--- src/rtl/uart_pkg.sv ---
// uart_pkg: shared UART types, constants and bit-timing helper
package uart_pkg;
  localparam int UART_DATA_BITS = 8;
  typedef enum logic [2:0] {IDLE, START, DATA, STOP, WAIT_IDLE} uart_rx_state_t;
  function automatic int uart_cpb(input int clk_freq, input int baud);
    return clk_freq / baud;
  endfunction
endpackage

--- src/rtl/sync_2ff.sv ---
// sync_2ff: two-flop synchronizer for one asynchronous bit
module sync_2ff #(
  parameter logic RST_VAL = 1'b0
) (
  input  logic clk,
  input  logic rst_n,
  input  logic d,
  output logic q
);
  logic [1:0] s_q;
  always_ff @(posedge clk or negedge rst_n)
    if (!rst_n) s_q <= {2{RST_VAL}};
    else s_q <= {s_q[0], d};
  assign q = s_q[1];
endmodule

--- src/rtl/uart_rx.sv ---
// uart_rx: 8N1 receiver with mid-bit sampling and a one-entry valid/ready holding register
module uart_rx import uart_pkg::*; #(
  parameter int CLK_FREQ = 48_000_000,
  parameter int BAUD     = 115200
) (
  input  logic       clk_48mhz,
  input  logic       reset_n,
  input  logic       rx_in,
  output logic [7:0] rx_data,
  output logic       rx_valid,
  input  logic       rx_ready,
  output logic       frame_err,
  output logic       overrun,
  output logic       busy
);
  localparam int CPB = uart_cpb(CLK_FREQ, BAUD);
  localparam int HALF = CPB / 2;
  localparam int TW = $clog2(CPB);
  localparam int IW = $clog2(UART_DATA_BITS);
  localparam logic [TW-1:0] HALF_T = TW'(HALF);
  localparam logic [TW-1:0] LAST_T = TW'(CPB - 1);
  localparam logic [IW-1:0] LAST_I = IW'(UART_DATA_BITS - 1);
  logic rx_s, commit, hold;
  uart_rx_state_t state_q, state_d;
  logic [TW-1:0] tmr_q, tmr_d;
  logic [IW-1:0] idx_q, idx_d;
  logic [UART_DATA_BITS-1:0] shf_q, shf_d, data_q, data_d;
  logic valid_q, valid_d, ferr_q, ferr_d, ovr_q, ovr_d;
  sync_2ff #(.RST_VAL(1'b1)) u_sync (
    .clk(clk_48mhz), .rst_n(reset_n), .d(rx_in), .q(rx_s)
  );
  always_comb begin
    state_d = state_q;
    tmr_d = (tmr_q == LAST_T) ? '0 : tmr_q + TW'(1);
    idx_d = idx_q;
    shf_d = shf_q;
    commit = 1'b0;
    ferr_d = 1'b0;
    case (state_q)
      IDLE: if (!rx_s) begin
        state_d = START;
        tmr_d = '0;
      end
      START: if (tmr_q == HALF_T) begin
        state_d = rx_s ? IDLE : DATA;
        tmr_d = '0;
        idx_d = '0;
      end
      DATA: if (tmr_q == LAST_T) begin
        shf_d[idx_q] = rx_s;
        idx_d = idx_q + IW'(1);
        state_d = (idx_q == LAST_I) ? STOP : DATA;
      end
      STOP: if (tmr_q == LAST_T) begin
        state_d = rx_s ? IDLE : WAIT_IDLE;
        commit = rx_s;
        ferr_d = !rx_s;
      end
      WAIT_IDLE: if (rx_s) state_d = IDLE;
      default: state_d = IDLE;
    endcase
    // a full register not drained this cycle keeps its byte; a new one is dropped
    hold = valid_q && !rx_ready;
    ovr_d = commit && hold;
    valid_d = commit || hold;
    data_d = (commit && !hold) ? shf_q : data_q;
  end
  always_ff @(posedge clk_48mhz or negedge reset_n)
    if (!reset_n) begin
      state_q <= IDLE;
      tmr_q <= '0;
      idx_q <= '0;
      shf_q <= '0;
      data_q <= '0;
      valid_q <= 1'b0;
      ferr_q <= 1'b0;
      ovr_q <= 1'b0;
    end else begin
      state_q <= state_d;
      tmr_q <= tmr_d;
      idx_q <= idx_d;
      shf_q <= shf_d;
      data_q <= data_d;
      valid_q <= valid_d;
      ferr_q <= ferr_d;
      ovr_q <= ovr_d;
    end
  assign rx_data = data_q;
  assign rx_valid = valid_q;
  assign frame_err = ferr_q;
  assign overrun = ovr_q;
  assign busy = state_q != IDLE;
endmodule

--- config.mk ---
export PLATFORM = asap7
export DESIGN_NAME = uart_rx
export DESIGN_NICKNAME = d
export VERILOG_FILES = /design/src/rtl/uart_pkg.sv /design/src/rtl/sync_2ff.sv /design/src/rtl/uart_rx.sv
export SDC_FILE = /design/constraint.sdc
export NUM_CORES = 1
export LEC_CHECK = 0
export BUFFER_PORTS_ARGS = -buffer_cell BUFx3_ASAP7_75t_R
export CAP_MARGIN = 20
export CELL_PAD_IN_SITES_DETAIL_PLACEMENT = 2
export CELL_PAD_IN_SITES_GLOBAL_PLACEMENT = 2
export CORE_AREA = 3 3 11.9 12.1
export CORNER = TC
export DETAILED_ROUTE_END_ITERATION = 8
export DIE_AREA = 0 0 14.9 15.1
export GPL_TIMING_DRIVEN = 0
export PLACE_DENSITY_LB_ADDON = 0.1
export SLEW_MARGIN = 20
export SYNTH_ARGS = -nofsm -noshare
export SYNTH_HDL_FRONTEND = slang
export SYNTH_HIERARCHICAL = 1
export SYNTH_MINIMUM_KEEP_SIZE = 0
export SYNTH_SLANG_ARGS = --single-unit
export TNS_END_PERCENT = 50
--- constraint.sdc ---
# times in ps, capacitances in fF
create_clock -name clk_48mhz -period 265 [get_ports clk_48mhz]
set_input_delay 66.25 -clock clk_48mhz [delete_from_list [all_inputs] [get_ports clk_48mhz]]
set_output_delay 66.25 -clock clk_48mhz [all_outputs]
set_load 0.5 [all_outputs]
Yosys cells after proc, flatten, opt, wreduce, memory -nomap -nowiden:

Cells that the tools add are included.

* input bits: 4
* output and inout bits: 12
* bits in registers: 36
* word-level logic and storage cells: 62

* equal/unequal tests: 12
* reduce and logical (&&, ||, !) cells: 14
* mux-type cells: 23
* add/sub/neg operators: 2
* $lt $le $gt $ge: 2

Operators by type and width (count)
* 2-to-1 mux 9 bit: 3
* 2-to-1 mux 3 bit: 8
* case mux 9 bit (2 select lines): 1
* case mux 3 bit (5 select lines): 1
* adder 9 x 1 -> 9 bit (second input constant): 1
* equality test 9 x 8 -> 1 bit (second input constant): 1
* equality test 9 bit (second input constant): 1
* bitwise mux 8 bit: 1
* inequality test 2 bit (second input constant): 4
* equality test 3 x 2 -> 1 bit (second input constant): 2
* equality test 3 bit (second input constant): 2
* 2-to-1 mux 1 bit: 6
* case mux 3 bit (2 select lines): 1
* AND reduction 5 bit: 1
* logical AND 1 bit: 4
* less-than comparator 3 x 4 -> 1 bit (second input constant): 1
* adder 3 x 1 -> 3 bit (second input constant): 1
* demux 1 bit (select 3 bit): 1
* equality test 3 x 1 -> 1 bit (second input constant): 1
* >= comparator 3 x 1 -> 1 bit (second input constant): 1
* logical NOT 1 bit: 3
* logical NOT 3 bit: 1
* AND reduction 3 bit: 1
* nonzero test 3 bit: 1
* 5 further kinds: 5

Logic depth before layout (Yosys ltp):

* depth in word-level cells: 5
* mapped depth: 7
* mapped depth without buffers: 5

Hierarchy:

Netlist, hierarchy kept.

By module, submodules not included
* uart_rx: cells each 188, area each 27.542 um2, instances 1, sequential area each 12.889 um2
* sync_2ff: cells each 5, area each 0.948 um2, instances 1, sequential area each 0.758 um2

Worst setup path before layout:

No wires, ideal clock.

* kind: reg-to-reg
* from: reg tmr_q[0]
* to: reg tmr_q[8]
* library setup time: 18.5 ps
* clock period less this slack: 288.4 ps
* path buffers: 1
* data required time: 246.5 ps
* setup slack: -23.4 ps
* cell stages (with the launch flop): 7
* arrival: 269.9 ps
* path through: DFFASRHQNx1 > OR4x1 > BUFx6f > OR4x2 > OR2x2 > XOR2x2 > AND2x4

* word-level cells in the longest chain between the ends: 4
* elaborated cells on any way between the ends: 7
* classes of those cells: 1 x add/sub; 2 x eq/ne; 4 x mux

RTL lines
* start, declared: line uart_rx.sv:25 `logic [TW-1:0] tmr_q, tmr_d;`
* start signal, assigned: line uart_rx.sv:80 `tmr_q <= tmr_d;`
* adder 9 x 1 -> 9 bit or equality test 9 bit (tied branches): line uart_rx.sv:34 `tmr_d = (tmr_q == LAST_T) ? '0 : tmr_q + TW'(1);`
* 2-to-1 mux 9 bit: line uart_rx.sv:34
* 2-to-1 mux 9 bit (on tied branches): line uart_rx.sv:44, uart_rx.sv:40
* case mux 9 bit (2 select lines) *: line uart_rx.sv:39 `case (state_q)`
* via tmr_d[8]: line uart_rx.sv:25

The timed path passes the listed nets; every way through them passes the cells marked *.
A chain may end at the register's enable or synchronous reset.

Worst setup path after layout:

* from: reg tmr_q[2]
* to: reg tmr_q[8]

Same word-level chain as after synthesis.

==> results_dict.tcl <==
set metrics [dict create \
    status "finished with violations" \
    violations "setup timing" \
    grt_pass1_wl_um 939 \
    p_clk_frac 0.464 \
    ant_nets 0 \
    final_cell_mix "DFFASRHQNx1, TIEHIx1, BUFx3" \
    seq_area_frac_synth 0.4790 \
    core_um2 76.52 \
    crit_type "register to register" \
    setup_slack_ps -14.49 \
    cts-hold-fix-buffers 0 \
    maxSlewHeadroom 0.6212 \
    rsz0062_at_grt "true" \
    crit_arrival_ps 320 \
    critPathMaxStageDelay_ps 73 \
    fp.dieW_um 14.90 \
    routed-via-count 1874 \
    cts_max_path_buffers 2 \
    cp-end-kind "register" \
    slowest_stage "DFFASRHQNx1" \
    synth_flop_cell "DFFASRHQNx1" \
    worstSetupStartpointType "register" \
    dieHeight_um 15.10 \
    post-place-cells 306 \
    intPower_uw 151.7 \
    hold_viol 0 \
    io_pins 16 \
    p_switching_uw 62.64 \
    synth.cell_area_um2 28.49 \
    use_m3 0.06447 \
    grtUsagem2 0.06738 \
    cts_buffers 5 \
    place_congestion 0.5140 \
    placed_area_um2 33.15 \
    fin_crit_ps 279.5 \
    top_usage_layer "M2" \
    synth_area_per_cell_um2 0.1476 \
    synthCells 193 \
    root_buffer "BUFx2" \
    routed_via_density 5.662 \
    wirelength_um 563 \
    layout.nets 270 \
    fmax_mhz 3578 \
    fp.dieArea_um2 225.0 \
    cts_tree "built" \
    final_core_util 0.4667 \
    numClockSinks 36 \
    synth-seq-cells 36 \
    power.density_mw_per_mm2 6003 \
    start_util 0.3723 \
    slew_violations 0 \
    swShare 0.2922 \
    cap_violations 0 \
    rows 32 \
    clk_latency_ps 53 \
    combPwrFrac 0.050 \
    finalNonFillerCells 331 \
    fin_area_um2 35.71 \
    async_flop_share 1.000 \
    worstPathRequired_ps 305 \
    grt_overflow_total 0 \
    portBuffers 15 \
    cts.clk_slew.worst_paths_ps 35 \
    peakVddDrop_uv 2069 \
    m4_usage 0.01425 \
    setup_viol 22 \
    cp_cell_sequence "OR4x1, BUFx6f, OR4x2, OR2x2, XOR2x2, AND2x4" \
    grt_max_degree 37 \
    grt_pass1_vias 1921 \
    drt-wirelength-per-cell_um 1.701 \
    fin_skew_ps 5.744 \
    pwr-share-seq 0.486 \
    min_path_type "primary input to register" \
    leakagePower_uw 0.03391 \
    drive_gt1_frac 0.3408 \
    cp_max_fo 9 \
    drc 0 \
    hpwl_um 402.4 \
    period_share 1.055 \
    diodes 0 \
    synth_cell_types 31 \
    drt_first_pass_iters 3 \
    tightest_slew_ps 121.2 \
    first_iter_violations 76 \
    grt_use_total 0.03133 \
    fillerInstances 509 \
    htree_levels 2 \
    yosysWarnings 33 \
    syn_to_final_growth_pct 25.33 \
]
## metal layers
metal	wire, µm	share of wire	up-vias
M7	0	0	-
M2	242	0.43	1065
M4	36	0.064	9
M3	278	0.49	51
M1	-	-	749
M5	6	0.011	0
M6	0	0	0
## worst max-delay path: cells and delay by family, from the launching register on
kind	cells	cell delay [ps]
and+or+nand+nor	4	136
xor gates and xnor gates	1	33
buffers and inverters	1	23
DFF	1	73
## layout make-up
type	instances	area (µm²)	area share
Buffer	8	1.006	0.02817
Clock buffer	7	0.7144	0.02001
Clock inverter	1	0.07290	0.002042
Inverter	27	1.254	0.03512
Multi-Input combinational cell	120	12.77	0.3577
Sequential cell	36	13.65	0.3822
Tap cell	64	1.866	0.05227
Tie cell	36	1.575	0.04410
Timing Repair Buffer	32	2.799	0.07840
## power groups by stage
stage	logic (µW)	registers (µW)	clock network, µW
floorplan	6.08	108	0
global placement	10.7	108	0
detailed placement	10.8	108	0
CTS	10.8	104	102
global route	11.7	104	107
finish	10.7	104	99.5
## synth_stat cells, drive strengths merged, types with 2 or more instances
library cell / instances / share of area
BUF: 8 / 0.034
AND2: 26 / 0.098
TIEHI: 2 / 0.0031
NOR2: 7 / 0.021
XOR2: 2 / 0.011
AOI21: 8 / 0.033
AOI22: 3 / 0.015
OR5: 5 / 0.021
AND3: 9 / 0.028
INV: 27 / 0.044
OR4: 3 / 0.012
OAI21: 11 / 0.045
OR3: 12 / 0.037
DFFASRHQN: 36 / 0.48
OR2: 4 / 0.012
AND4: 4 / 0.014
NAND2: 11 / 0.034
AO21: 7 / 0.021
AO32: 4 / 0.016
## cell families (layout without fill, tap and decap cells)
| group | count (synthesis) | count (layout) | synth area share |
|---|---|---|---|
| simple gates | 82 | 82 | 0.2830 |
| flops | 36 | 36 | 0.4790 |
| compound gates | 35 | 35 | 0.1397 |
| buf+inv | 35 | 75 | 0.07830 |
| xor+xnor | 3 | 3 | 0.01689 |
| other cells | 2 | 36 | 0.003071 |
## per-stage QoR
| step | worst slack [ps] | setup TNS [ps] | total power [µW] | hold WS, ps |
|---|---|---|---|---|
| floorplan | -16.73 | -74.79 | 114.0 | 39.58 |
| global placement | -27.07 | -431.3 | 118.7 | 52.18 |
| detailed placement | -29.42 | -481.8 | 118.7 | 53.05 |
| CTS | -13.59 | -188.1 | 216.9 | 3.819 |
| global route | -22.15 | -380.9 | 222.5 | 0.4882 |
| finish | -14.49 | -182.8 | 214.4 | 5.777 |
## registers in the layout (all words and copies together) (netlist names)
signal,count
state_q,3
u_sync/s_q,2
frame_err,1
tmr_q,9
rx_valid,1
shf_q,8
idx_q,3
overrun,1
rx_data,8
## path summary, 6_finish.rpt
kind                                    start             to  slack (ps)  cells past startpoint
worst max-delay path                 tmr_q[2]       tmr_q[8]         -14                      6
worst min-delay path                    rx_in  u_sync/s_q[0]           6                      1
worst max register to register       tmr_q[2]       tmr_q[8]         -14                      6
worst min register to register  u_sync/s_q[0]  u_sync/s_q[1]          50                      1
max in group asynchronous             reset_n  u_sync/s_q[1]         179                      1
min in group asynchronous             reset_n      frame_err          18                      1
## timing repair
action,4_1_cts,5_1_grt
setup buffers,16,1
gates resized for setup,5,0
endpoints found under the setup margin,26,25
pin swaps,10,2
Note: power is estimated with default switching activity, not from simulation.
